This design was run with modified .lib files in place of the original ASAP7 PDK's. Gate delays, capacitances and power were changed (see the excerpt below), so these are not the results of the original ASAP7. The PDK's .lef, .gds and wire RC files are unchanged.

<file path="config.mk">
export PLATFORM = asap7
export DESIGN_NAME = ntt_controller_flat
export DESIGN_NICKNAME = d
export VERILOG_FILES = /design/src/rtl/ntt_controller_if.sv /design/src/rtl/ntt_controller.sv /design/src/flat_wrapper.sv
export SDC_FILE = /design/constraint.sdc
export NUM_CORES = 1
export LEC_CHECK = 0
export BC_NLDM_LIB_FILES = /design/modified/asap7sc7p5t_AO_RVT_FF_nldm_211120.lib /design/modified/asap7sc7p5t_INVBUF_RVT_FF_nldm_220122.lib /design/modified/asap7sc7p5t_OA_RVT_FF_nldm_211120.lib /design/modified/asap7sc7p5t_SIMPLE_RVT_FF_nldm_211120.lib /design/modified/asap7sc7p5t_SEQ_RVT_FF_nldm_220123.lib
export BUFFER_PORTS_ARGS = -buffer_cell BUFx2_ASAP7_75t_R
export CAP_MARGIN = 20
export CORE_ASPECT_RATIO = 0.75
export CORE_MARGIN = 1.2
export CORE_UTILIZATION = 55
export CORNER = BC
export CTS_CLUSTER_DIAMETER = 40
export DETAILED_ROUTE_END_ITERATION = 8
export HOLD_SLACK_MARGIN = 2.0
export PLACE_DENSITY = 0.77
export SLEW_MARGIN = 5
export SYNTH_ARGS = -nofsm -noshare
export SYNTH_HDL_FRONTEND = slang
export SYNTH_SLANG_ARGS = --single-unit
</file>
<file path="constraint.sdc">
# times in ps, capacitances in fF
create_clock -name clk -period 590 [get_ports clk]
set_input_delay 59 -clock clk [delete_from_list [all_inputs] [get_ports clk]]
set_output_delay 59 -clock clk [all_outputs]
set_load 1 [all_outputs]
</file>
<file path="src/rtl/ntt_controller_if.sv">
// rtl/ntt_controller_if.sv - control and RAM/ROM address bus of the NTT sequencer
interface ntt_controller_if #(
    parameter int log_n = 8
);
    localparam int stage_w = $clog2(log_n);

    logic               start;
    logic               mode;
    logic               busy;
    logic               done;
    logic               bf_select;
    logic [stage_w-1:0] stage;
    logic               rd_en;
    logic [log_n-1:0]   rd_addr_a;
    logic [log_n-1:0]   rd_addr_b;
    logic [log_n-1:0]   tw_addr;
    logic               wr_en;
    logic [log_n-1:0]   wr_addr_a;
    logic [log_n-1:0]   wr_addr_b;

    modport master (
        input  start, mode,
        output busy, done, bf_select, stage,
        output rd_en, rd_addr_a, rd_addr_b, tw_addr,
        output wr_en, wr_addr_a, wr_addr_b
    );

    modport slave (
        output start, mode,
        input  busy, done, bf_select, stage,
        input  rd_en, rd_addr_a, rd_addr_b, tw_addr,
        input  wr_en, wr_addr_a, wr_addr_b
    );
endinterface

</file>
<file path="src/rtl/ntt_controller.sv">
// rtl/ntt_controller.sv - in-place radix-2 NTT/INTT sequencer, one butterfly per cycle
module ntt_controller #(
    parameter int log_n = 8,
    parameter int lat   = 2
) (
    input  logic              clk,
    input  logic              rst,
    ntt_controller_if.master  bus
);
    localparam int stage_w = $clog2(log_n);
    localparam int j_w     = log_n - 1;
    localparam int cnt_w   = $clog2(lat + 1);

    typedef enum logic [1:0] {IDLE, ISSUE, DRAIN, DONE} state_t;

    state_t             state;
    logic [stage_w-1:0] s_q;
    logic [j_w-1:0]     j_q;
    logic [cnt_w-1:0]   cnt_q;
    logic               mode_q;
    logic               busy_q;
    logic               done_q;
    logic               rd_en_q;
    logic [log_n-1:0]   ra_q;
    logic [log_n-1:0]   rb_q;
    logic [log_n-1:0]   tw_q;

    logic [lat-1:0]     wen_pipe;
    logic [log_n-1:0]   wa_pipe [lat];
    logic [log_n-1:0]   wb_pipe [lat];

    // Packs {tw, b, a} for butterfly j of stage s; NTT spans shrink, INTT spans grow.
    function automatic logic [3*log_n-1:0] pair_addr(input int s_i, input int j_i, input logic md);
        int k;
        int g;
        int o;
        int a;
        int b;
        int tw;
        k  = md ? s_i : (log_n - 1 - s_i);
        g  = j_i >> k;
        o  = j_i & ((1 << k) - 1);
        a  = (g << (k + 1)) | o;
        b  = a + (1 << k);
        tw = (1 << (log_n - 1 - k)) + g;
        return {tw[log_n-1:0], b[log_n-1:0], a[log_n-1:0]};
    endfunction

    always_ff @(posedge clk) begin
        if (rst) begin
            state   <= IDLE;
            s_q     <= '0;
            j_q     <= '0;
            cnt_q   <= '0;
            mode_q  <= 1'b0;
            busy_q  <= 1'b0;
            done_q  <= 1'b0;
            rd_en_q <= 1'b0;
            ra_q    <= '0;
            rb_q    <= '0;
            tw_q    <= '0;
        end else begin
            case (state)
                IDLE: begin
                    done_q <= 1'b0;
                    if (bus.start) begin
                        mode_q  <= bus.mode;
                        s_q     <= '0;
                        j_q     <= '0;
                        busy_q  <= 1'b1;
                        rd_en_q <= 1'b1;
                        {tw_q, rb_q, ra_q} <= pair_addr(0, 0, bus.mode);
                        state   <= ISSUE;
                    end
                end
                ISSUE: begin
                    if (&j_q) begin
                        rd_en_q <= 1'b0;
                        cnt_q   <= cnt_w'(lat);
                        state   <= DRAIN;
                    end else begin
                        j_q <= j_q + j_w'(1);
                        {tw_q, rb_q, ra_q} <= pair_addr(int'(s_q), int'(j_q) + 1, mode_q);
                    end
                end
                DRAIN: begin
                    cnt_q <= cnt_q - cnt_w'(1);
                    // The final write of this stage lands at the end of this cycle.
                    if (cnt_q == cnt_w'(1)) begin
                        if (s_q == stage_w'(log_n - 1)) begin
                            busy_q <= 1'b0;
                            done_q <= 1'b1;
                            state  <= DONE;
                        end else begin
                            s_q     <= s_q + stage_w'(1);
                            j_q     <= '0;
                            rd_en_q <= 1'b1;
                            {tw_q, rb_q, ra_q} <= pair_addr(int'(s_q) + 1, 0, mode_q);
                            state   <= ISSUE;
                        end
                    end
                end
                DONE: begin
                    done_q <= 1'b0;
                    state  <= IDLE;
                end
                default: state <= IDLE;
            endcase
        end
    end

    // Write-back mirrors the read pair exactly lat cycles later; reset drops in-flight writes.
    always_ff @(posedge clk) begin
        if (rst) begin
            wen_pipe <= '0;
            for (int i = 0; i < lat; i++) begin
                wa_pipe[i] <= '0;
                wb_pipe[i] <= '0;
            end
        end else begin
            for (int i = lat - 1; i > 0; i--) begin
                wen_pipe[i] <= wen_pipe[i-1];
                wa_pipe[i]  <= wa_pipe[i-1];
                wb_pipe[i]  <= wb_pipe[i-1];
            end
            wen_pipe[0] <= rd_en_q;
            wa_pipe[0]  <= ra_q;
            wb_pipe[0]  <= rb_q;
        end
    end

    assign bus.busy      = busy_q;
    assign bus.done      = done_q;
    assign bus.bf_select = mode_q;
    assign bus.stage     = s_q;
    assign bus.rd_en     = rd_en_q;
    assign bus.rd_addr_a = ra_q;
    assign bus.rd_addr_b = rb_q;
    assign bus.tw_addr   = tw_q;
    assign bus.wr_en     = wen_pipe[lat-1];
    assign bus.wr_addr_a = wa_pipe[lat-1];
    assign bus.wr_addr_b = wb_pipe[lat-1];
endmodule

</file>
<file path="src/flat_wrapper.sv">
// flat-port wrapper written by rule: the top's interface ports become plain ports
module ntt_controller_flat 
#(
    parameter int log_n = 8,
    parameter int lat   = 2
)
  (clk, rst, bus_start, bus_mode, bus_busy, bus_done, bus_bf_select, bus_stage, bus_rd_en, bus_rd_addr_a, bus_rd_addr_b, bus_tw_addr, bus_wr_en, bus_wr_addr_a, bus_wr_addr_b);
  ntt_controller_if #(.log_n(log_n)) bus_i ();
  input  logic clk;
  input  logic rst;
  input wire logic [$bits(bus_i.start)-1:0] bus_start;
  input wire logic [$bits(bus_i.mode)-1:0] bus_mode;
  output wire logic [$bits(bus_i.busy)-1:0] bus_busy;
  output wire logic [$bits(bus_i.done)-1:0] bus_done;
  output wire logic [$bits(bus_i.bf_select)-1:0] bus_bf_select;
  output wire logic [$bits(bus_i.stage)-1:0] bus_stage;
  output wire logic [$bits(bus_i.rd_en)-1:0] bus_rd_en;
  output wire logic [$bits(bus_i.rd_addr_a)-1:0] bus_rd_addr_a;
  output wire logic [$bits(bus_i.rd_addr_b)-1:0] bus_rd_addr_b;
  output wire logic [$bits(bus_i.tw_addr)-1:0] bus_tw_addr;
  output wire logic [$bits(bus_i.wr_en)-1:0] bus_wr_en;
  output wire logic [$bits(bus_i.wr_addr_a)-1:0] bus_wr_addr_a;
  output wire logic [$bits(bus_i.wr_addr_b)-1:0] bus_wr_addr_b;
  assign bus_i.start = bus_start;
  assign bus_i.mode = bus_mode;
  assign bus_busy = bus_i.busy;
  assign bus_done = bus_i.done;
  assign bus_bf_select = bus_i.bf_select;
  assign bus_stage = bus_i.stage;
  assign bus_rd_en = bus_i.rd_en;
  assign bus_rd_addr_a = bus_i.rd_addr_a;
  assign bus_rd_addr_b = bus_i.rd_addr_b;
  assign bus_tw_addr = bus_i.tw_addr;
  assign bus_wr_en = bus_i.wr_en;
  assign bus_wr_addr_a = bus_i.wr_addr_a;
  assign bus_wr_addr_b = bus_i.wr_addr_b;
  ntt_controller #(.log_n(log_n), .lat(lat)) u_core (.clk(clk), .rst(rst), .bus(bus_i));
endmodule
</file>
<file path="asap7_excerpts/config.mk">
# From asap7/config.mk (excerpt)
# The design's config.mk overrides what is set with ?=.
export DONT_USE_CELLS          = *x1p*_ASAP7* *xp*_ASAP7*
export DONT_USE_CELLS          += SDF* ICG*
export PLACE_DENSITY ?= 0.60
export MIN_ROUTING_LAYER       ?= M2
export MIN_CLK_ROUTING_LAYER   ?= M4
export MAX_ROUTING_LAYER       ?= M7
</file>
<file path="asap7_excerpts/tech.lef">
# From asap7/lef/asap7_tech_1x_201209.lef (excerpt)
LAYER M1
  TYPE ROUTING ;
  DIRECTION VERTICAL ;
  PITCH 0.036 ;
  WIDTH 0.018 ;
END M1
LAYER M2
  TYPE ROUTING ;
  DIRECTION HORIZONTAL ;
  WIDTH 0.018 ;
  PITCH 0.045 0.036 ;
END M2
LAYER M3
  TYPE ROUTING ;
  DIRECTION VERTICAL ;
  PITCH 0.036 ;
  WIDTH 0.018 ;
END M3
LAYER M4
  TYPE ROUTING ;
  DIRECTION HORIZONTAL ;
  PITCH 0.048 ;
  WIDTH 0.024 ;
END M4
LAYER M5
  TYPE ROUTING ;
  DIRECTION VERTICAL ;
  PITCH 0.048 ;
  WIDTH 0.024 ;
END M5
LAYER M6
  TYPE ROUTING ;
  DIRECTION HORIZONTAL ;
  PITCH 0.064 ;
  WIDTH 0.032 ;
END M6
LAYER M7
  TYPE ROUTING ;
  DIRECTION VERTICAL ;
  PITCH 0.064 ;
  WIDTH 0.032 ;
  TYPE ROUTING ;
  DIRECTION VERTICAL ;
END M7
# From asap7/lef/asap7sc7p5t_28_R_1x_220121a.lef (excerpt)
SITE asap7sc7p5t
  CLASS CORE ;
  SIZE 0.054 BY 0.270 ;
END asap7sc7p5t
</file>
<file path="asap7_excerpts/setRC.tcl">
# From asap7/setRC.tcl (excerpt)
# kohm/um and fF/um, for estimates until the routed wires are extracted.
set_layer_rc -layer M2 -resistance 4.62311E-02 -capacitance 1.84542E-01
set_layer_rc -layer M3 -resistance 3.63251E-02 -capacitance 1.53955E-01
set_layer_rc -layer M4 -resistance 2.03083E-02 -capacitance 1.89434E-01
set_layer_rc -layer M5 -resistance 1.93005E-02 -capacitance 1.71593E-01
set_layer_rc -layer M6 -resistance 1.18619E-02 -capacitance 1.76146E-01
set_layer_rc -layer M7 -resistance 1.25311E-02 -capacitance 1.47030E-01
set_wire_rc -signal -resistance 3.23151E-02 -capacitance 1.73323E-01
set_wire_rc -clock -resistance 5.13971E-02 -capacitance 1.44549E-01
</file>
<file path="asap7_excerpts/modified/cells.lib">
/* Modified .lib (not the original ASAP7 values) */
/* Excerpt of the modified library that the flow read. It holds, for a selection of cell families,
   the type with the most instances after synthesis (run 1). Some cells of the worst setup path
   after synthesis (run 1) are included. Delay tables are given for some arcs of that path, cut to
   the rows and columns near its slews and loads. Where several tables fit an arc's edges, the
   slowest sets its delay; tables that set no delay on this path are left out. Further tables are
   examples, with their first few index points only. All files have the units and conditions of the
   first. Other cells, attributes and tables are omitted. */
/* /design/modified/asap7sc7p5t_AO_RVT_FF_nldm_211120.lib (modified) */
library (asap7sc7p5t_AO_RVT_FF_nldm_211120) {
  delay_model : table_lookup;
  capacitive_load_unit (1,ff);
  leakage_power_unit : "1pW";
  time_unit : "1ps";
  voltage_unit : "1V";
  nom_voltage : 0.77;
  lu_table_template (delay_template_7x7_x1) {
    variable_1 : input_net_transition;
    variable_2 : total_output_net_capacitance;
  }
  cell (AO21x1_ASAP7_75t_R) {
    area : 0.08748;
    leakage_power () {
      value : 106.62;
    }
    pin (Y) {
      direction : output;
      function : "(A1 * A2) + (B)";
      max_capacitance : 46.08;
    }
    pin (A1) {
      direction : input;
      capacitance : 0.651008;
    }
    pin (A2) {
      direction : input;
      capacitance : 0.665882;
    }
    pin (B) {
      direction : input;
      capacitance : 0.666186;
    }
  }
  cell (AOI21x1_ASAP7_75t_R) {
    area : 0.11664;
    pin (Y) {
      direction : output;
      function : "(!A1 * !B) + (!A2 * !B)";
      max_capacitance : 23.04;
      timing () {
        related_pin : "A2";
        timing_sense : negative_unate;
        timing_type : combinational;
        cell_rise (delay_template_7x7_x1) {
          index_1 ("5, 10");
          index_2 ("0.36, 0.72");
          values ( \
            "5.16285, 5.90924", \
            "6.05713, 6.84486" \
          );
        }
      }
    }
    pin (A1) {
      direction : input;
      capacitance : 1.30178;
    }
    pin (A2) {
      direction : input;
      capacitance : 1.14426;
    }
    pin (B) {
      direction : input;
      capacitance : 1.3037;
    }
  }
}
/* /design/modified/asap7sc7p5t_INVBUF_RVT_FF_nldm_220122.lib (modified) */
library (asap7sc7p5t_INVBUF_RVT_FF_nldm_211120) {
  lu_table_template (delay_template_7x7_x1) {
    variable_1 : input_net_transition;
    variable_2 : total_output_net_capacitance;
  }
  power_lut_template (power_template_7x7_x1) {
    variable_1 : input_transition_time;
    variable_2 : total_output_net_capacitance;
  }
  cell (BUFx2_ASAP7_75t_R) {
    area : 0.0729;
    leakage_power () {
      value : 65.2339;
    }
    pin (Y) {
      direction : output;
      function : "A";
      max_capacitance : 92.16;
      internal_power () {
        related_pin : "A";
        rise_power (power_template_7x7_x1) {
          index_1 ("5, 10, 20");
          index_2 ("1.44, 2.88");
          values ( \
            "0.308671, 0.322757", \
            "0.299431, 0.311697", \
            "0.291587, 0.300156" \
          );
        }
      }
    }
    pin (A) {
      direction : input;
      capacitance : 0.565501;
    }
  }
  cell (BUFx3_ASAP7_75t_R) {
    area : 0.08748;
    pin (Y) {
      direction : output;
      function : "A";
      max_capacitance : 92.16;
      timing () {
        related_pin : "A";
        timing_sense : positive_unate;
        timing_type : combinational;
        cell_fall (delay_template_7x7_x1) {
          index_1 ("5, 10, 20, 40");
          index_2 ("5.76, 11.52");
          values ( \
            "11.5515, 14.9099", \
            "12.6773, 16.037", \
            "14.8372, 18.2059", \
            "18.22, 21.655" \
          );
        }
      }
    }
    pin (A) {
      direction : input;
      capacitance : 0.679643;
    }
  }
  cell (INVx1_ASAP7_75t_R) {
    area : 0.04374;
    leakage_power () {
      value : 26.093;
    }
    pin (Y) {
      direction : output;
      function : "!A";
      max_capacitance : 46.08;
      timing () {
        related_pin : "A";
        timing_sense : negative_unate;
        timing_type : combinational;
        cell_rise (delay_template_7x7_x1) {
          index_1 ("5, 10");
          index_2 ("0.72, 1.44");
          values ( \
            "4.99362, 6.89237", \
            "6.41468, 8.50924" \
          );
        }
      }
    }
    pin (A) {
      direction : input;
      capacitance : 0.813622;
    }
  }
}
/* /design/modified/asap7sc7p5t_OA_RVT_FF_nldm_211120.lib (modified) */
library (asap7sc7p5t_OA_RVT_FF_nldm_211120) {
  lu_table_template (delay_template_7x7_x1) {
    variable_1 : input_net_transition;
    variable_2 : total_output_net_capacitance;
  }
  cell (OA211x2_ASAP7_75t_R) {
    area : 0.11664;
    pin (Y) {
      direction : output;
      function : "(A1 * B * C) + (A2 * B * C)";
      max_capacitance : 92.16;
      timing () {
        related_pin : "B";
        timing_sense : positive_unate;
        timing_type : combinational;
        when : "(A1 * A2 * C)";
        cell_fall (delay_template_7x7_x1) {
          index_1 ("5, 10, 20");
          index_2 ("1.44, 2.88");
          values ( \
            "14.5754, 16.2164", \
            "15.4781, 17.1172", \
            "17.2609, 18.9023" \
          );
        }
      }
    }
    pin (A1) {
      direction : input;
      capacitance : 0.638576;
    }
    pin (A2) {
      direction : input;
      capacitance : 0.673094;
    }
    pin (B) {
      direction : input;
      capacitance : 0.51568;
    }
    pin (C) {
      direction : input;
      capacitance : 0.527768;
    }
  }
  cell (OA21x2_ASAP7_75t_R) {
    area : 0.10206;
    leakage_power () {
      value : 171.67;
    }
    pin (Y) {
      direction : output;
      function : "(A1 * B) + (A2 * B)";
      max_capacitance : 92.16;
    }
    pin (A1) {
      direction : input;
      capacitance : 0.729661;
    }
    pin (A2) {
      direction : input;
      capacitance : 0.765218;
    }
    pin (B) {
      direction : input;
      capacitance : 0.750859;
    }
  }
}
/* /design/modified/asap7sc7p5t_SIMPLE_RVT_FF_nldm_211120.lib (modified) */
library (asap7sc7p5t_SIMPLE_RVT_FF_nldm_250407) {
  lu_table_template (delay_template_7x7) {
    variable_1 : input_net_transition;
    variable_2 : total_output_net_capacitance;
  }
  power_lut_template (power_template_7x7) {
    variable_1 : input_transition_time;
    variable_2 : total_output_net_capacitance;
  }
  cell (AND3x1_ASAP7_75t_R) {
    area : 0.08748;
    cell_leakage_power : 44.4928;
    leakage_power () {
      value : 44.4928;
    }
    pin (Y) {
      direction : output;
      function : "(A * B * C)";
      max_capacitance : 46.08;
      timing () {
        related_pin : "A";
        timing_sense : positive_unate;
        timing_type : combinational;
        cell_rise (delay_template_7x7) {
          index_1 ("5, 10, 20");
          index_2 ("0.72, 1.44, 2.88");
          values ( \
            "13.3086, 15.4715, 19.1649", \
            "14.3695, 16.5205, 20.2082", \
            "16.4727, 18.6349, 22.3342" \
          );
        }
      }
    }
    pin (A) {
      direction : input;
      capacitance : 0.672922;
    }
    pin (B) {
      direction : input;
      capacitance : 0.63082;
    }
    pin (C) {
      direction : input;
      capacitance : 0.66478;
    }
  }
  cell (NAND2x1_ASAP7_75t_R) {
    area : 0.08748;
    cell_leakage_power : 102.962;
    leakage_power () {
      value : 102.962;
    }
    pin (Y) {
      direction : output;
      function : "(!A) + (!B)";
      max_capacitance : 46.08;
      timing () {
        related_pin : "A";
        timing_sense : negative_unate;
        timing_type : combinational;
        cell_rise (delay_template_7x7) {
          index_1 ("5, 10");
          index_2 ("0.72, 1.44");
          values ( \
            "6.04885, 7.61062", \
            "7.3273, 8.8984" \
          );
        }
      }
    }
    pin (A) {
      direction : input;
      capacitance : 1.29478;
    }
    pin (B) {
      direction : input;
      capacitance : 1.29666;
    }
  }
  cell (NOR2x1_ASAP7_75t_R) {
    area : 0.08748;
    cell_leakage_power : 47.7078;
    leakage_power () {
      value : 47.7078;
    }
    pin (Y) {
      direction : output;
      function : "(!A * !B)";
      max_capacitance : 46.08;
      timing () {
        related_pin : "A";
        timing_sense : negative_unate;
        timing_type : combinational;
        cell_rise (delay_template_7x7) {
          index_1 ("5, 10");
          index_2 ("0.72, 1.44");
          values ( \
            "4.59917, 5.87965", \
            "5.42528, 6.74663" \
          );
        }
      }
      internal_power () {
        related_pin : "B";
        rise_power (power_template_7x7) {
          index_1 ("5, 10");
          index_2 ("0.72, 1.44, 2.88");
          values ( \
            "1.00238, 1.02554, 1.04417", \
            "0.976621, 0.995832, 1.02115" \
          );
        }
      }
    }
    pin (A) {
      direction : input;
      capacitance : 0.980496;
    }
    pin (B) {
      direction : input;
      capacitance : 0.993771;
    }
  }
  cell (OR3x1_ASAP7_75t_R) {
    area : 0.08748;
    cell_leakage_power : 92.4645;
    leakage_power () {
      value : 92.4645;
    }
    pin (Y) {
      direction : output;
      function : "(A) + (B) + (C)";
      max_capacitance : 46.08;
      timing () {
        related_pin : "C";
        timing_sense : positive_unate;
        timing_type : combinational;
        cell_fall (delay_template_7x7) {
          index_1 ("5, 10, 20");
          index_2 ("0.72, 1.44, 2.88");
          values ( \
            "18.1683, 20.53, 24.4485", \
            "18.9819, 21.3427, 25.2603", \
            "20.5484, 22.8983, 26.8177" \
          );
        }
      }
    }
    pin (A) {
      direction : input;
      capacitance : 0.607936;
    }
    pin (B) {
      direction : input;
      capacitance : 0.570264;
    }
    pin (C) {
      direction : input;
      capacitance : 0.601029;
    }
  }
  cell (OR5x1_ASAP7_75t_R) {
    area : 0.11664;
    pin (Y) {
      direction : output;
      function : "(A) + (B) + (C) + (D) + (E)";
      max_capacitance : 46.08;
      timing () {
        related_pin : "E";
        timing_sense : positive_unate;
        timing_type : combinational;
        cell_fall (delay_template_7x7) {
          index_1 ("20, 40");
          index_2 ("0.72, 1.44, 2.88");
          values ( \
            "31.0944, 34.0106, 38.7534", \
            "33.2819, 36.2117, 40.9594" \
          );
        }
      }
    }
    pin (A) {
      direction : input;
      capacitance : 0.527626;
    }
    pin (B) {
      direction : input;
      capacitance : 0.485905;
    }
    pin (C) {
      direction : input;
      capacitance : 0.484041;
    }
    pin (D) {
      direction : input;
      capacitance : 0.484418;
    }
    pin (E) {
      direction : input;
      capacitance : 0.522334;
    }
  }
  cell (XNOR2x2_ASAP7_75t_R) {
    area : 0.16038;
    cell_leakage_power : 103.425;
    leakage_power () {
      value : 103.425;
    }
    pin (Y) {
      direction : output;
      function : "(A * B) + (!A * !B)";
      max_capacitance : 92.16;
      timing () {
        related_pin : "A";
        timing_sense : non_unate;
        timing_type : combinational;
        cell_rise (delay_template_7x7) {
          index_1 ("5, 10");
          index_2 ("1.44, 2.88");
          values ( \
            "19.2838, 21.3925", \
            "20.3584, 22.4721" \
          );
        }
      }
    }
    pin (A) {
      direction : input;
      capacitance : 0.984838;
    }
    pin (B) {
      direction : input;
      capacitance : 0.923049;
    }
  }
}
/* /design/modified/asap7sc7p5t_SEQ_RVT_FF_nldm_220123.lib (modified) */
library (asap7sc7p5t_SEQ_RVT_FF_nldm_220123) {
  lu_table_template (delay_template_7x7) {
    variable_1 : input_net_transition;
    variable_2 : total_output_net_capacitance;
  }
  power_lut_template (passive_power_template_7x1) {
    variable_1 : input_transition_time;
  }
  cell (DFFHQNx1_ASAP7_75t_R) {
    area : 0.2916;
    leakage_power () {
      value : 122.065;
    }
    pin (QN) {
      direction : output;
      function : "IQN";
      max_capacitance : 46.08;
      timing () {
        related_pin : "CLK";
        timing_sense : non_unate;
        timing_type : rising_edge;
        cell_fall (delay_template_7x7) {
          index_1 ("5, 10, 20");
          index_2 ("1.44, 2.88, 5.76");
          values ( \
            "34.7153, 40.3185, 48.9127", \
            "36.1976, 41.8021, 50.3954", \
            "38.8321, 44.4308, 53.0268" \
          );
        }
      }
    }
    pin (CLK) {
      direction : input;
      capacitance : 0.574211;
      internal_power () {
        when : "(!D * !QN)";
        fall_power (passive_power_template_7x1) {
          index_1 ("5, 10");
          values ( \
            "0.82483, 0.818172" \
          );
        }
      }
    }
    pin (D) {
      direction : input;
      capacitance : 0.683485;
    }
    ff (IQN,IQNN) {
      clocked_on : "CLK";
      next_state : "!D";
    }
  }
}
</file>
(results with the modified .lib)
# Word-level counts from Yosys, hierarchy flattened
# Memories as Yosys holds them, arrays and structs flattened.
# Cells that the tools add are included.
word_totals:
  regBits: 44
  latch_bits: 0
  ramBits: 32
  mem_bits_ro: 0
  n_memories: 2
mem_list:
  columns: ["memory", "words", "width", "rd", "rd_ports_with_merged_regs", "write_ports", "line_no", "source"]
  rows:
  - ["u_core.wa_pipe", 2, 8, 2, 0, 2, "ntt_controller.sv:29", "logic [log_n-1:0] wa_pipe [lat];"]
  - ["u_core.wb_pipe", 2, 8, 2, 0, 2, "ntt_controller.sv:30", "logic [log_n-1:0] wb_pipe [lat];"]
classes:
  n_addsub: 20
  multipliers: 0
  n_div: 0
  order_cmp: 0
  n_eq_ne: 11
  n_shift: 12
  mux: 51
  n_bitwise: 6
  reduce_logical: 15
op_table:
  columns: ["op", "count"]
  rows:
  - ["<< shifter 1 x 32 -> 8 bit (first input constant)", 6]
  - ["two-way mux 8 bit", 16]
  - ["subtractor 4 x 32 -> 32 bit (first input constant)", 4]
  - ["adder 32 x 2 -> 32 bit (second input constant)", 3]
  - ["<< shifter 32 x 32 -> 8 bit", 3]
  - ["case mux 8 bit (3 select lines)", 3]
  - ["two-way mux 32 bit", 2]
  - ["adder 8 bit", 6]
  - [">> shifter 1 x 3 -> 32 bit (first input constant)", 1]
  - [">> shifter 1 x 32 -> 32 bit (first input constant)", 1]
  - [">> shifter 8 x 32 -> 32 bit", 1]
  - ["two-way mux 7 bit", 4]
  - ["case mux 7 bit (3 select lines)", 1]
  - ["two-way mux 3 bit", 4]
  - ["two-way mux 1 bit", 11]
  - ["AND reduction 5 bit", 2]
  - ["adder 7 x 1 -> 8 bit (second input constant)", 1]
  - ["bitwise AND 8 bit", 1]
  - ["two-way mux 2 bit", 4]
  - ["OR 8 bit", 1]
  - ["case mux 2 bit (4 select lines)", 1]
  - ["AND reduction 4 bit", 2]
  - ["subtractor 8 x 2 -> 8 bit (second input constant)", 1]
  - ["adder 7 x 1 -> 7 bit (second input constant)", 1]
  - ["21 further kinds", 35]

# Logic depth before layout (Yosys ltp)
# Gate-level depths: netlist (run 1).
logic_depth:
  depth_word: 9
  mapped_depth: 12
  ltp_nobuf: 8

# Least setup slack after synthesis (run 1)
# Ideal clock, no wire load.
synth_timing:
  path_kind: "reg2reg"
  startpoint: "register u_core.j_q[4]"
  endpoint: "register u_core.rb_q[2] (netlist: u_core.bus.rd_addr_b[2])"
  setup_time_ps: 14.9
  arrival_ps: 212.8
  t_required_ps: 575.1
  slack_ps: 362.3
  path_stages_with_launch: 11
  n_path_buf: 2
  period_less_slack_ps: 227.7
  path_cell_list: "DFFHQNx1 > OR5x1 > BUFx3 > OR3x1 > BUFx6f > OR3x2 > OA211x2 > OR3x1 > OA21x2 > AO221x1 > AOI21x1"
synth_via:
  elab_chain_len: 7
  elab_cells_between_ends: 10
  classes_between: "2 x add/sub; 1 x eq/ne; 2 x shift; 2 x mux; 1 x bitwise; 2 x reduce/logical"
synth_rtl:
  columns: ["item", "line_no", "source"]
  rows:
  - ["from (decl)", "ntt_controller.sv:18", "logic [j_w-1:0] j_q;"]
  - ["from (signal assigned)", "ntt_controller.sv:82", "j_q <= j_q + j_w'(1);"]
  - ["adder 7 x 1 -> 8 bit", "ntt_controller.sv:83", "{tw_q, rb_q, ra_q} <= pair_addr(int'(s_q), int'(j_q) + 1, mode_q);"]
  - [">> shifter 8 x 32 -> 32 bit", "ntt_controller.sv:41", "g = j_i >> k;"]
  - ["<< shifter 32 x 32 -> 8 bit", "ntt_controller.sv:43", "a = (g << (k + 1)) | o;"]
  - ["OR 8 bit", "ntt_controller.sv:43", null]
  - ["adder 8 bit", "ntt_controller.sv:44", "b = a + (1 << k);"]
  - ["two-way mux 8 bit", "ntt_controller.sv:77", "if (&j_q) begin"]
  - ["case mux 8 bit (3 select lines)", "ntt_controller.sv:63", "case (state)"]
  - ["to (signal assigned)", "ntt_controller.sv:72", "{tw_q, rb_q, ra_q} <= pair_addr(0, 0, bus.mode);"]
  - ["to (signal assigned)", "ntt_controller.sv:83", null]
  - ["to (signal assigned)", "ntt_controller.sv:98", "{tw_q, rb_q, ra_q} <= pair_addr(int'(s_q) + 1, 0, mode_q);"]
  - ["to (decl)", "ntt_controller.sv:25", "logic [log_n-1:0] rb_q;"]
# Several ways; a longest one is shown, not always the timed one. The select of a mux whose other input is x is not followed.
# A chain may end at the register's enable or synchronous reset.

# Final worst setup path (run 1)
layout_timing:
  startpoint: "register u_core.j_q[0]"
  endpoint: "register u_core.rb_q[2] (netlist: u_core.bus.rd_addr_b[2])"
# Same word-level chain as after synthesis.

# Cells and area after synthesis (run 1), for the excerpt's cell types
synth_cells_by_type:
  columns: ["cell_type", "count", "total_area_um2"]
  rows:
  - ["DFFHQNx1", 76, 22.162]
  - ["INVx1", 61, 2.668]
  - ["NOR2x1", 48, 4.199]
  - ["BUFx2", 44, 3.208]
  - ["OR3x1", 26, 2.274]
  - ["NAND2x1", 25, 2.187]
  - ["AND3x1", 20, 1.750]
  - ["OA21x2", 18, 1.837]
  - ["AO21x1", 18, 1.575]
  - ["OA211x2", 13, 1.516]
  - ["XNOR2x2", 12, 1.925]
  - ["AOI21x1", 9, 1.050]
  - ["OR5x1", 2, 0.233]
  - ["BUFx3", 1, 0.087]
  - ["types not in the excerpt (21)", 112, 14.099]
  - ["all cells", 485, 60.769]

# Worst setup path after synthesis (run 1), arc by arc
# Ideal clock, no wire load.
synth_launch:
  path_kind: "reg2reg"
  launch_clk_at_ps: 0.0
synth_path_arcs:
  columns: ["cell_type", "arc", "edge_in_out", "input_transition_ps", "fanout", "output_load_fF", "cell_delay_ps", "out_arrival_ps"]
  rows:
  - ["DFFHQNx1", "CLK to QN", "rise to fall", 0.0, 5, 4.47, 43.6, 43.6]
  - ["OR5x1", "E to Y", "fall to fall", 31.2, 1, 0.68, 32.2, 75.8]
  - ["BUFx3", "A to Y", "fall to fall", 10.4, 7, 6.44, 13.2, 88.9]
  - ["OR3x1", "C to Y", "fall to fall", 9.7, 1, 1.30, 20.8, 109.8]
  - ["BUFx6f", "A to Y", "fall to fall", 11.0, 10, 8.69, 11.7, 121.4]
  - ["OR3x2", "A to Y", "fall to fall", 7.6, 4, 3.23, 24.7, 146.1]
  - ["OA211x2", "B to Y", "fall to fall", 13.6, 2, 1.59, 16.3, 162.4]
  - ["OR3x1", "C to Y", "fall to fall", 6.6, 1, 0.74, 18.5, 181.0]
  - ["OA21x2", "B to Y", "fall to fall", 8.0, 3, 3.12, 9.1, 190.0]
  - ["AO221x1", "B1 to Y", "fall to fall", 7.0, 1, 1.14, 16.3, 206.4]
  - ["AOI21x1", "A2 to Y", "fall to rise", 8.5, 1, 0.68, 6.5, 212.8]
synth_capture:
  arrival_ps: 212.8
  t_required_ps: 575.1
  slack_ps: 362.3

(results with the modified .lib)
==> results of run 1 <==
-- registers in the layout (all words and copies together) (netlist names) --
register and flops:
u_core.bus.rd_addr_a 8, u_core.bus.tw_addr 8, u_core.wb_pipe 16, u_core.wen_pipe 2, u_core.bus.done 1, u_core.bus.busy 1, u_core.state 2, u_core.j_q 7
u_core.bus.stage 3, u_core.wa_pipe 16, u_core.bus.rd_en 1, u_core.cnt_q 2, u_core.bus.bf_select 1, u_core.bus.rd_addr_b 8
-- cell usage after synthesis (10+ instances only) --
master	instances	area [um2]
AND2x2	19	1.662
OAI21x1	15	1.750
OA211x2	13	1.516
INVx1	61	2.668
XNOR2x2	12	1.925
NAND2x1	25	2.187
AND3x1	20	1.750
NOR2x1	48	4.199
OA21x2	18	1.837
AO32x1	10	1.166
OR3x1	26	2.274
AO21x1	18	1.575
BUFx2	44	3.208
DFFHQNx1	76	22.16
-- report_power, final --
part | switching [W] | internal, W | leakage, nW
clock network | 0.0000876 | 0.0000615 | 0.932
registers | 0.00000701 | 0.000230 | 10.1
logic | 0.0000411 | 0.0000365 | 28.4
total | 0.000136 | 0.000328 | 39.4
-- critical path: cells and delay by family (launching register included) --
family           cells  cell delay [ps]
flip-flops           1               72
AO/OA/AOI/OAI        4               50
AND/OR/NAND/NOR      4              159
-- layer usage --
layer  global-route usage [%]  routed length (um)  up-vias
M3                      14.74                 513      334
M7                          0                   0        -
M5                      1.916                  28        0
M6                          0                   0        0
M4                      3.541                 169       32
M2                      21.49                 464     2280
M1                          -                   -     1671
-- layout make-up --
class / instances / area, um2 / area share [%]
well taps: 66 / 1.925 / 2.971
clock buffers: 9 / 0.9185 / 1.418
multi-input cells: 301 / 32.35 / 49.94
inverters: 61 / 2.668 / 4.119
flip-flops and latches: 76 / 22.16 / 34.21
clock inverters: 7 / 0.8894 / 1.373
repair buffers: 52 / 3.864 / 5.964
-- per-stage QoR --
stage	total power, W	setup slack, ps	cells	instance area (um2)
floorplan	0.0003122	362.3	485	60.77
global placement	0.0003207	281.9	555	62.83
detailed placement	0.0003220	277.7	556	62.97
CTS	0.0004655	295.9	572	64.78
global route	0.0004748	288.3	572	64.78
finish	0.0004638	289.8	572	64.78
-- path summary, 6_finish.rpt --
kind / start / end / cells after the start
setup / recovery: u_core.j_q[0] / u_core.bus.rd_addr_b[2] / 8
hold / removal: u_core.wa_pipe[0][1] / u_core.wa_pipe[0][9] / 1
setup reg to reg: u_core.j_q[0] / u_core.bus.rd_addr_b[2] / 8
hold reg to reg: u_core.wa_pipe[0][1] / u_core.wa_pipe[0][9] / 1
-- cell families (layout without fill, tap and decap cells) --
group,Yosys count,in the layout
and+or+nand+nor,159,159
AOI/OAI and AO/OA,124,124
buffers and inverters,108,129
DFF,76,76
xor gates and xnor gates,18,18
-- cell usage in the layout (no fill, tap or decap), drive strengths merged --
| cell type | synthesis | layout |
|---|---|---|
| OA31 | 2 | 2 |
| CKINVDC | 0 | 1 |
| AND2 | 19 | 19 |
| AO22 | 5 | 5 |
| BUF | 47 | 61 |
| NAND2 | 25 | 25 |
| AO21 | 19 | 19 |
| AO221 | 9 | 9 |
| DFFHQN | 76 | 76 |
| XNOR2 | 12 | 12 |
| OAI21 | 15 | 15 |
| OA22 | 1 | 1 |
| OR3 | 27 | 27 |
| NAND3 | 1 | 1 |
| AND3 | 20 | 20 |
| OA211 | 13 | 13 |
| AND4 | 5 | 5 |
| NOR2 | 48 | 48 |
| AOI211 | 4 | 4 |
| XOR2 | 6 | 6 |
| AOI21 | 9 | 9 |
| AOI22 | 9 | 9 |
| AO32 | 10 | 10 |
| OA21 | 18 | 18 |
| INV | 61 | 67 |
| OR4 | 8 | 8 |
| NOR3 | 1 | 1 |
| OAI22 | 8 | 8 |
| OR2 | 3 | 3 |
| OR5 | 2 | 2 |
| AOI221 | 2 | 2 |
==> key figures, run 1 <==
Logic synthesis
  • Seq/Total Area, Yosys: 36.47%
  • Adder-cell share of the synthesized area: 0%
  • Yosys reg bits: 76
  • Simple-gate share of the synthesized area: 23.58%
  • Ys Warns: 1
  • Mapped Nets: 489
  • Complex-gate fraction of the synthesized area: 24.90%
  • Distinct cell type count after synthesis: 35
  • Mapped Avg Cell Area: 0.1253 um2
  • Prevailing post-synth register cell: DFFHQNx1
  • Synthesized cell area: 60.77 um2
  • Cell count after synthesis: 485
  • Asr flop ratio synth: 0%
  • Main combinational cell family by area after synthesis: compound AO/OA/AOI/OAI gates
  • Xor/xnor share of the synthesized area: 4.750%

Route
  • DR vias/cell: 7.547
  • Post-DR wirelength/cell: 2.056 um
  • Post-Route WL: 1176 um
  • Starting DRT DRC Count: 116
  • Post-route ant nets: 0
  • Via Count: 4317
  • DR pass1 iterations: 4
  • Residual DRC: 0

Clocking
  • CTS buffer count: 9
  • Longest Clk Path Bufs: 2
  • Post-cts sizing count: 0
  • H-tree Lvls: 3
  • Post-CTS Setup Bufs: 0
  • Worst-Skew Late Latency: 34 ps
  • CTS tree: built
  • Reg clk slew, reported paths: 16 ps
  • CTS root buf: BUFx4
  • CTS Sinks: 76
  • CTS Hold Bufs: 0

Timing
  • Rel. slew slack: 53.97%
  • Fin. max-slew vios: 0
  • RSZ-0062 raised after global routing: false
  • Clock Skews: 2.499 ps
  • Hold WS: 26.73 ps
  • Fmax: 3331 MHz
  • Worst slew pin tran: 147.3 ps
  • Fin crit share: 50.89%
  • Finish-stage setup viols: 0
  • Setup TNS: 0 ps
  • Final Hold Fails: 0
  • Min cycle time layout: 300.2 ps

Critical path
  • Crit-path cells: OR5x1, OR3x1, OR3x2, OA211x2, OR3x1, OA21x2, AO221x1, AOI21x1
  • CP Launch Type: flop
  • Crit-path max FO: 15
  • CP arrival: 321 ps
  • WS Path Type: reg2reg
  • CP endpoint kind: flop
  • Most used cell, CP: OR3x1
  • Worst R2R Setup Slack: 290 ps
  • CP max stage delay: 72 ps
  • Cell at the slowest stage of the critical path: DFFHQNx1
  • WP data required: 611 ps

Floorplanning
  • Die height: 11.50 um
  • Ports: 52
  • Die X: 14.54 um
  • Die area: 167.2 um2
  • Rows: 33
  • Initial Utilization: 56.64%
  • CORE AREA: 107.3 um2

Cells and area
  • Synth-to-layout area growth: 6.599%
  • Final core utilization: 60.38%
  • Proportion of layout cells with a drive suffix above 1: 28.66%
  • Fillers: 588
  • Final net count: 505
  • ANT cells: 0

Global route
  • Largest net degree at the start of global routing: 52
  • First-pass GRT wire length: 1847 um
  • Grt total ovfl: 0
  • Total GRT Usage: 8.482%
  • Vias in the first global route: 3763

Placement
  • Port-buffer cells: 51
  • GPL Wtd Cong: 0.6339
  • Hpwl dp: 858.9 um

Outcome
  • Status: finished clean

Power and ir drop
  • Worst vdd ir: 1.875 mV
  • Pwr dens: 7160 mW/mm2
  • P_leak: 39.42 nW

Run
  • Max-cap violations: 0

Min path
  • Min-Delay Path Class: reg2reg
Note: power is estimated with default switching activity, not from simulation.
==> run 2: changes to the inputs <==
- clock period: 590 -> 300 ps (I/O delays scaled with it)
(results with the modified .lib)
==> key figures, run 2 (synthesis results as in run 1) <==
Outcome
  • Status: finished clean

Route
  • Post-DR wirelength/cell: 2.086 um (+1.5%)
  • DR vias/cell: 7.526 (-0.28%)
  • Post-route ant nets: 0 (unchanged)
  • DR pass1 iterations: 4 (unchanged)
  • Via Count: 4365 (+1.1%)
  • Post-Route WL: 1210 um (+2.9%)
  • Starting DRT DRC Count: 120 (+3.4%)
  • Residual DRC: 0 (unchanged)

Timing
  • Fmax: 3801 MHz (+14%)
  • Setup TNS: 0 ps (unchanged)
  • Clock Skews: 2.524 ps (+0.02466 ps)
  • Final Hold Fails: 0 (unchanged)
  • Fin crit share: 87.70% (+37 points)
  • Fin. max-slew vios: 0 (unchanged)
  • Min cycle time layout: 263.1 ps (-37.13 ps)
  • Worst slew pin tran: 102.8 ps (-44.48 ps)
  • Finish-stage setup viols: 0 (unchanged)
  • Rel. slew slack: 67.87% (+14 points)
  • RSZ-0062 raised after global routing: false

Critical path
  • CP endpoint kind: flop
  • CP arrival: 285 ps (-37 ps)
  • WP data required: 322 ps (-290 ps)
  • WS Path Type: reg2reg
  • Crit-path max FO: 10 (-5)
  • CP Launch Type: flop

Clocking
  • Longest Clk Path Bufs: 2 (unchanged)
  • CTS tree: built
  • Post-cts sizing count: 0 (unchanged)
  • H-tree Lvls: 3 (unchanged)
  • Reg clk slew, reported paths: 15 ps (about the same)
  • Worst-Skew Late Latency: 33 ps (about the same)
  • CTS Hold Bufs: 0 (unchanged)
  • CTS root buf: BUFx4
  • CTS Sinks: 76 (unchanged)
  • Post-CTS Setup Bufs: 0 (unchanged)
  • CTS buffer count: 9 (unchanged)

Power and ir drop
  • Pwr dens: 13930 mW/mm2 (+95%)
  • Worst vdd ir: 3.736 mV (+99%)
  • P_leak: 40.01 nW (+1.5%)

Global route
  • Vias in the first global route: 3826 (+1.7%)
  • Total GRT Usage: 8.855% (+0.37 points)
  • First-pass GRT wire length: 1922 um (+4.1%)
  • Largest net degree at the start of global routing: 51 (-1.9%)
  • Grt total ovfl: 0 (unchanged)

Floorplanning
  • Ports: 52 (unchanged)
  • Rows: 33 (unchanged)
  • Die X: 14.54 um (unchanged)
  • CORE AREA: 107.3 um2 (unchanged)
  • Die area: 167.2 um2 (unchanged)
  • Initial Utilization: 56.64% (unchanged)
  • Die height: 11.50 um (unchanged)

Placement
  • GPL Wtd Cong: 0.6372 (+0.52%)
  • Hpwl dp: 912.8 um (+6.3%)
  • DP Area: 63.61 um2 (+1.0%)
  • Port-buffer cells: 51 (unchanged)

Cells and area
  • Fillers: 563 (-4.3%)
  • Commonest non-fill, non-tap cell in the layout: DFFHQNx1
  • ANT cells: 0 (unchanged)
  • Final net count: 513 (+1.6%)
  • Most frequent cells in the layout: DFFHQNx1 (76), INVx1 (61), BUFx2 (51)
  • Synth-to-layout area growth: 7.606%
  • Finished layout cell area: 65.39 um2 (+0.95%)
  • Proportion of layout cells with a drive suffix above 1: 29.77% (+1.1 points)
  • Biggest regs: u_core.wa_pipe: 16 flops, u_core.wb_pipe: 16 flops

Min path
  • Min-Delay Path Class: in2reg

Run
  • Max-cap violations: 0 (unchanged)
run 2: worst max-delay path: stages, from the launching register on:
cell and delay, ps:
DFFHQNx1 49, OR5x1 51, OR3x1 45, OR3x2 36, OA211x2 17, OR3x1 19, OA21x2 9, AO221x1 17
AOI21x1 7
run 2: final timing paths:
kind	startpoint	end	slack, ps	cells after the start
worst min register to register	u_core.wa_pipe[0][7]	u_core.wa_pipe[0][15]	26	1
worst max register to register	u_core.j_q[4]	u_core.bus.rd_addr_b[2]	37	8
worst min-delay path	bus_mode	u_core.bus.bf_select	7	2
worst max-delay path	u_core.j_q[4]	u_core.bus.rd_addr_b[2]	37	8
run 2: routing by layer:
layer  GRT usage (%)  routed length (um)
M5             2.138                  28
M4             2.620                 151
M3             16.30                 546
M2             22.21                 483
M6                 0                   0
M7                 0                   0
run 2: metrics by stage:
stage | cells | util, % | hold WS [ps] | power, W | setup slack (ps)
floorplan | 485 | - | 28.50 | 0.0006141 | 72.29
global placement | 564 | 59.29 | 28.66 | 0.0006354 | 43.44
detailed placement | 564 | 59.29 | 28.76 | 0.0006360 | 41.54
CTS | 580 | 60.95 | 5.995 | 0.0009129 | 38.61
global route | 580 | 60.95 | 5.226 | 0.0009304 | 31.45
finish | 580 | 60.95 | 6.656 | 0.0009110 | 36.90
run 2: cell type report:
cell class	count	area (um2)	area share, %
timing repair buffer	60	4.505	6.890
sequential	76	22.16	33.89
tap	66	1.925	2.943
clock buffer	9	0.9185	1.405
clock inverter	7	0.8602	1.315
inverter	61	2.668	4.080
multi-input combinational	301	32.35	49.48
run 2: power breakdown:
part / switching [W] / internal [W] / total [W]
sequential: 0.0000109 / 0.000452 / 0.000463
combinational: 0.0000842 / 0.0000740 / 0.000158
clock: 0.000170 / 0.000120 / 0.000289
total: 0.000265 / 0.000646 / 0.000911
==> run 3: changes to the inputs <==
- CORE_UTILIZATION: 55 -> 50
- PLACE_DENSITY: 0.77 -> 0.71
(results with the modified .lib)
==> key figures, run 3 (synthesis results as in run 1) <==
Timing
  • Setup TNS: 0 ps (unchanged)
  • Post-route setup slack: 33.08 ps (-3.829 ps)
  • Finish-stage setup viols: 0 (unchanged)
  • Worst slew pin tran: 133.5 ps (+30.68 ps)
  • RSZ-0062 raised after global routing: false
  • Fmax: 3746 MHz (-1.4%)
  • Clock Skews: 2.935 ps (+0.4116 ps)
  • Fin. max-slew vios: 0 (unchanged)
  • Fin crit share: 88.98% (+1.3 points)
  • Rel. slew slack: 58.28% (-9.6 points)
  • Final Hold Fails: 0 (unchanged)
  • Min cycle time layout: 266.9 ps (+3.829 ps)

Clocking
  • Post-cts sizing count: 0 (unchanged)
  • CTS tree: built
  • Reg clk slew, reported paths: 17 ps (about the same)
  • CTS Sinks: 76 (unchanged)
  • Worst-Skew Late Latency: 35 ps (about the same)
  • Longest Clk Path Bufs: 2 (unchanged)
  • H-tree Lvls: 3 (unchanged)
  • CTS Hold Bufs: 0 (unchanged)
  • CTS root buf: BUFx4
  • Post-CTS Setup Bufs: 0 (unchanged)
  • CTS buffer count: 9 (unchanged)

Global route
  • Total GRT Usage: 8.549% (-0.31 points)
  • Largest net degree at the start of global routing: 51 (unchanged)
  • First-pass GRT wire length: 1968 um (+2.4%)
  • Vias in the first global route: 3860 (+0.89%)
  • Grt total ovfl: 0 (unchanged)

Power and ir drop
  • Int Pwr: 0.0006474 W (+0.18%)
  • Psw: 0.0002722 W (+2.8%)
  • Pwr dens: 14060 mW/mm2 (+0.95%)
  • Worst vdd ir: 3.137 mV (-16%)
  • Switching Fraction: 29.60% (+0.54 points)
  • P_leak: 39.91 nW (-0.25%)
  • Clk pwr share: 32.3% (+0.5 points)
  • Comb pwr share: 17.3% (about the same)
  • Flop pwr share: 50.4% (-0.5 points)

Placement
  • DP Area: 63.58 um2 (about the same)
  • Worst slack, placed: 39.73 ps (-1.807 ps)
  • Hpwl dp: 917.3 um (+0.49%)
  • GPL Wtd Cong: 0.6260 (-1.8%)
  • Port-buffer cells: 51 (unchanged)
  • Cells after DPL: 565 (+0.18%)

Cells and area
  • Final net count: 512 (-0.19%)
  • Commonest non-fill, non-tap cell in the layout: DFFHQNx1
  • ANT cells: 0 (unchanged)
  • Proportion of layout cells with a drive suffix above 1: 29.63% (-0.14 points)
  • Synth-to-layout area growth: 7.606% (unchanged)
  • Finished layout cell area: 65.39 um2 (unchanged)
  • Biggest regs: u_core.wa_pipe: 16 flops, u_core.wb_pipe: 16 flops
  • Most frequent cells in the layout: DFFHQNx1 (76), INVx1 (61), BUFx2 (51)
  • Fillers: 658 (+17%)
  • Final cell count without fillers: 581 (+0.17%)

Outcome
  • Status: finished clean

Route
  • DR pass1 iterations: 4 (unchanged)
  • Post-DR wirelength/cell: 2.136 um (+2.4%)
  • M3 WL: 535 um (-2.0%)
  • WL M2: 502 um (+3.9%)
  • Top sig layer: M5
  • Post-route ant nets: 0 (unchanged)
  • Residual DRC: 0 (unchanged)
  • Via Count: 4346 (-0.44%)
  • DR vias/cell: 7.480 (-0.61%)
  • Starting DRT DRC Count: 163 (+36%)
  • M4 wire len: 169 um (+12%)
  • Post-Route WL: 1241 um (+2.6%)

Floorplanning
  • Die area: 180.7 um2 (+8.1%)
  • Initial Utilization: 52.39% (-4.2 points)
  • Rows: 34 (+3.0%)
  • Ports: 52 (unchanged)
  • CORE AREA: 116.0 um2 (+8.1%)
  • Die X: 15.13 um (+4.1%)
  • Die height: 11.95 um (+3.9%)

Run
  • Max-cap violations: 0 (unchanged)

Critical path
  • Crit-path max FO: 10 (unchanged)
  • CP endpoint kind: flop
  • CP arrival: 289 ps (+4 ps)
  • CP Launch Type: flop
  • WP data required: 322 ps (about the same)
  • WS Path Type: reg2reg

Min path
  • Min-Delay Path Class: in2reg
[run 3: cell count changes in the layout (fill, tap and decap cells not counted), sizes merged]
cell,change
BUF,-1
[run 3: per-layer routing]
| layer | GRT usage, % | up-vias |
|---|---|---|
| M1 | - | 1685 |
| M2 | 21.43 | 2273 |
| M3 | 14.95 | 346 |
| M4 | 3.246 | 42 |
| M5 | 2.221 | 0 |
| M6 | 0 | 0 |
| M7 | 0 | - |
[run 3: path summary, 6_finish.rpt]
check	cells past startpoint	start	slack, ps	to
max	8	u_core.j_q[4]	33	u_core.bus.rd_addr_b[2]
min	2	bus_mode	5	u_core.bus.bf_select
max reg2reg	8	u_core.j_q[4]	33	u_core.bus.rd_addr_b[2]
min reg2reg	1	u_core.wa_pipe[0][1]	27	u_core.wa_pipe[0][9]
[run 3: power groups by stage]
stage               sequential, W  clock (W)  combinational, W
finish                   0.000463   0.000297          0.000159
detailed placement       0.000479          0          0.000158
global route             0.000464   0.000310          0.000165
global placement         0.000479          0          0.000158
CTS                      0.000464   0.000298          0.000158
floorplan                0.000475          0          0.000139
[run 3: cell type report]
cell class                 instances  area [um2]  share of cell area [%]
sequential                        76       22.16                   33.89
clock buffer                       9      0.9185                   1.405
tap                               68       1.983                   3.032
timing repair buffer              59       4.418                   6.756
clock inverter                     7      0.8894                   1.360
multi-input combinational        301       32.35                   49.48
inverter                          61       2.668                   4.080
[run 3: worst max-delay path, stage by stage, from the launching register on]
cell and delay, ps:
DFFHQNx1 50, OR5x1 51, OR3x1 46, OR3x2 36, OA211x2 17, OR3x1 19
OA21x2 9, AO221x1 17, AOI21x1 7
[run 3: through the flow]
step	hold slack, ps	utilization, %	total power (W)
after floorplan	28.50	-	0.0006141
final	5.433	56.37	0.0009196
after CTS	5.554	56.37	0.0009207
after detailed placement	28.78	54.81	0.0006368
after global placement	28.73	54.81	0.0006362
after global routing	4.299	56.37	0.0009392
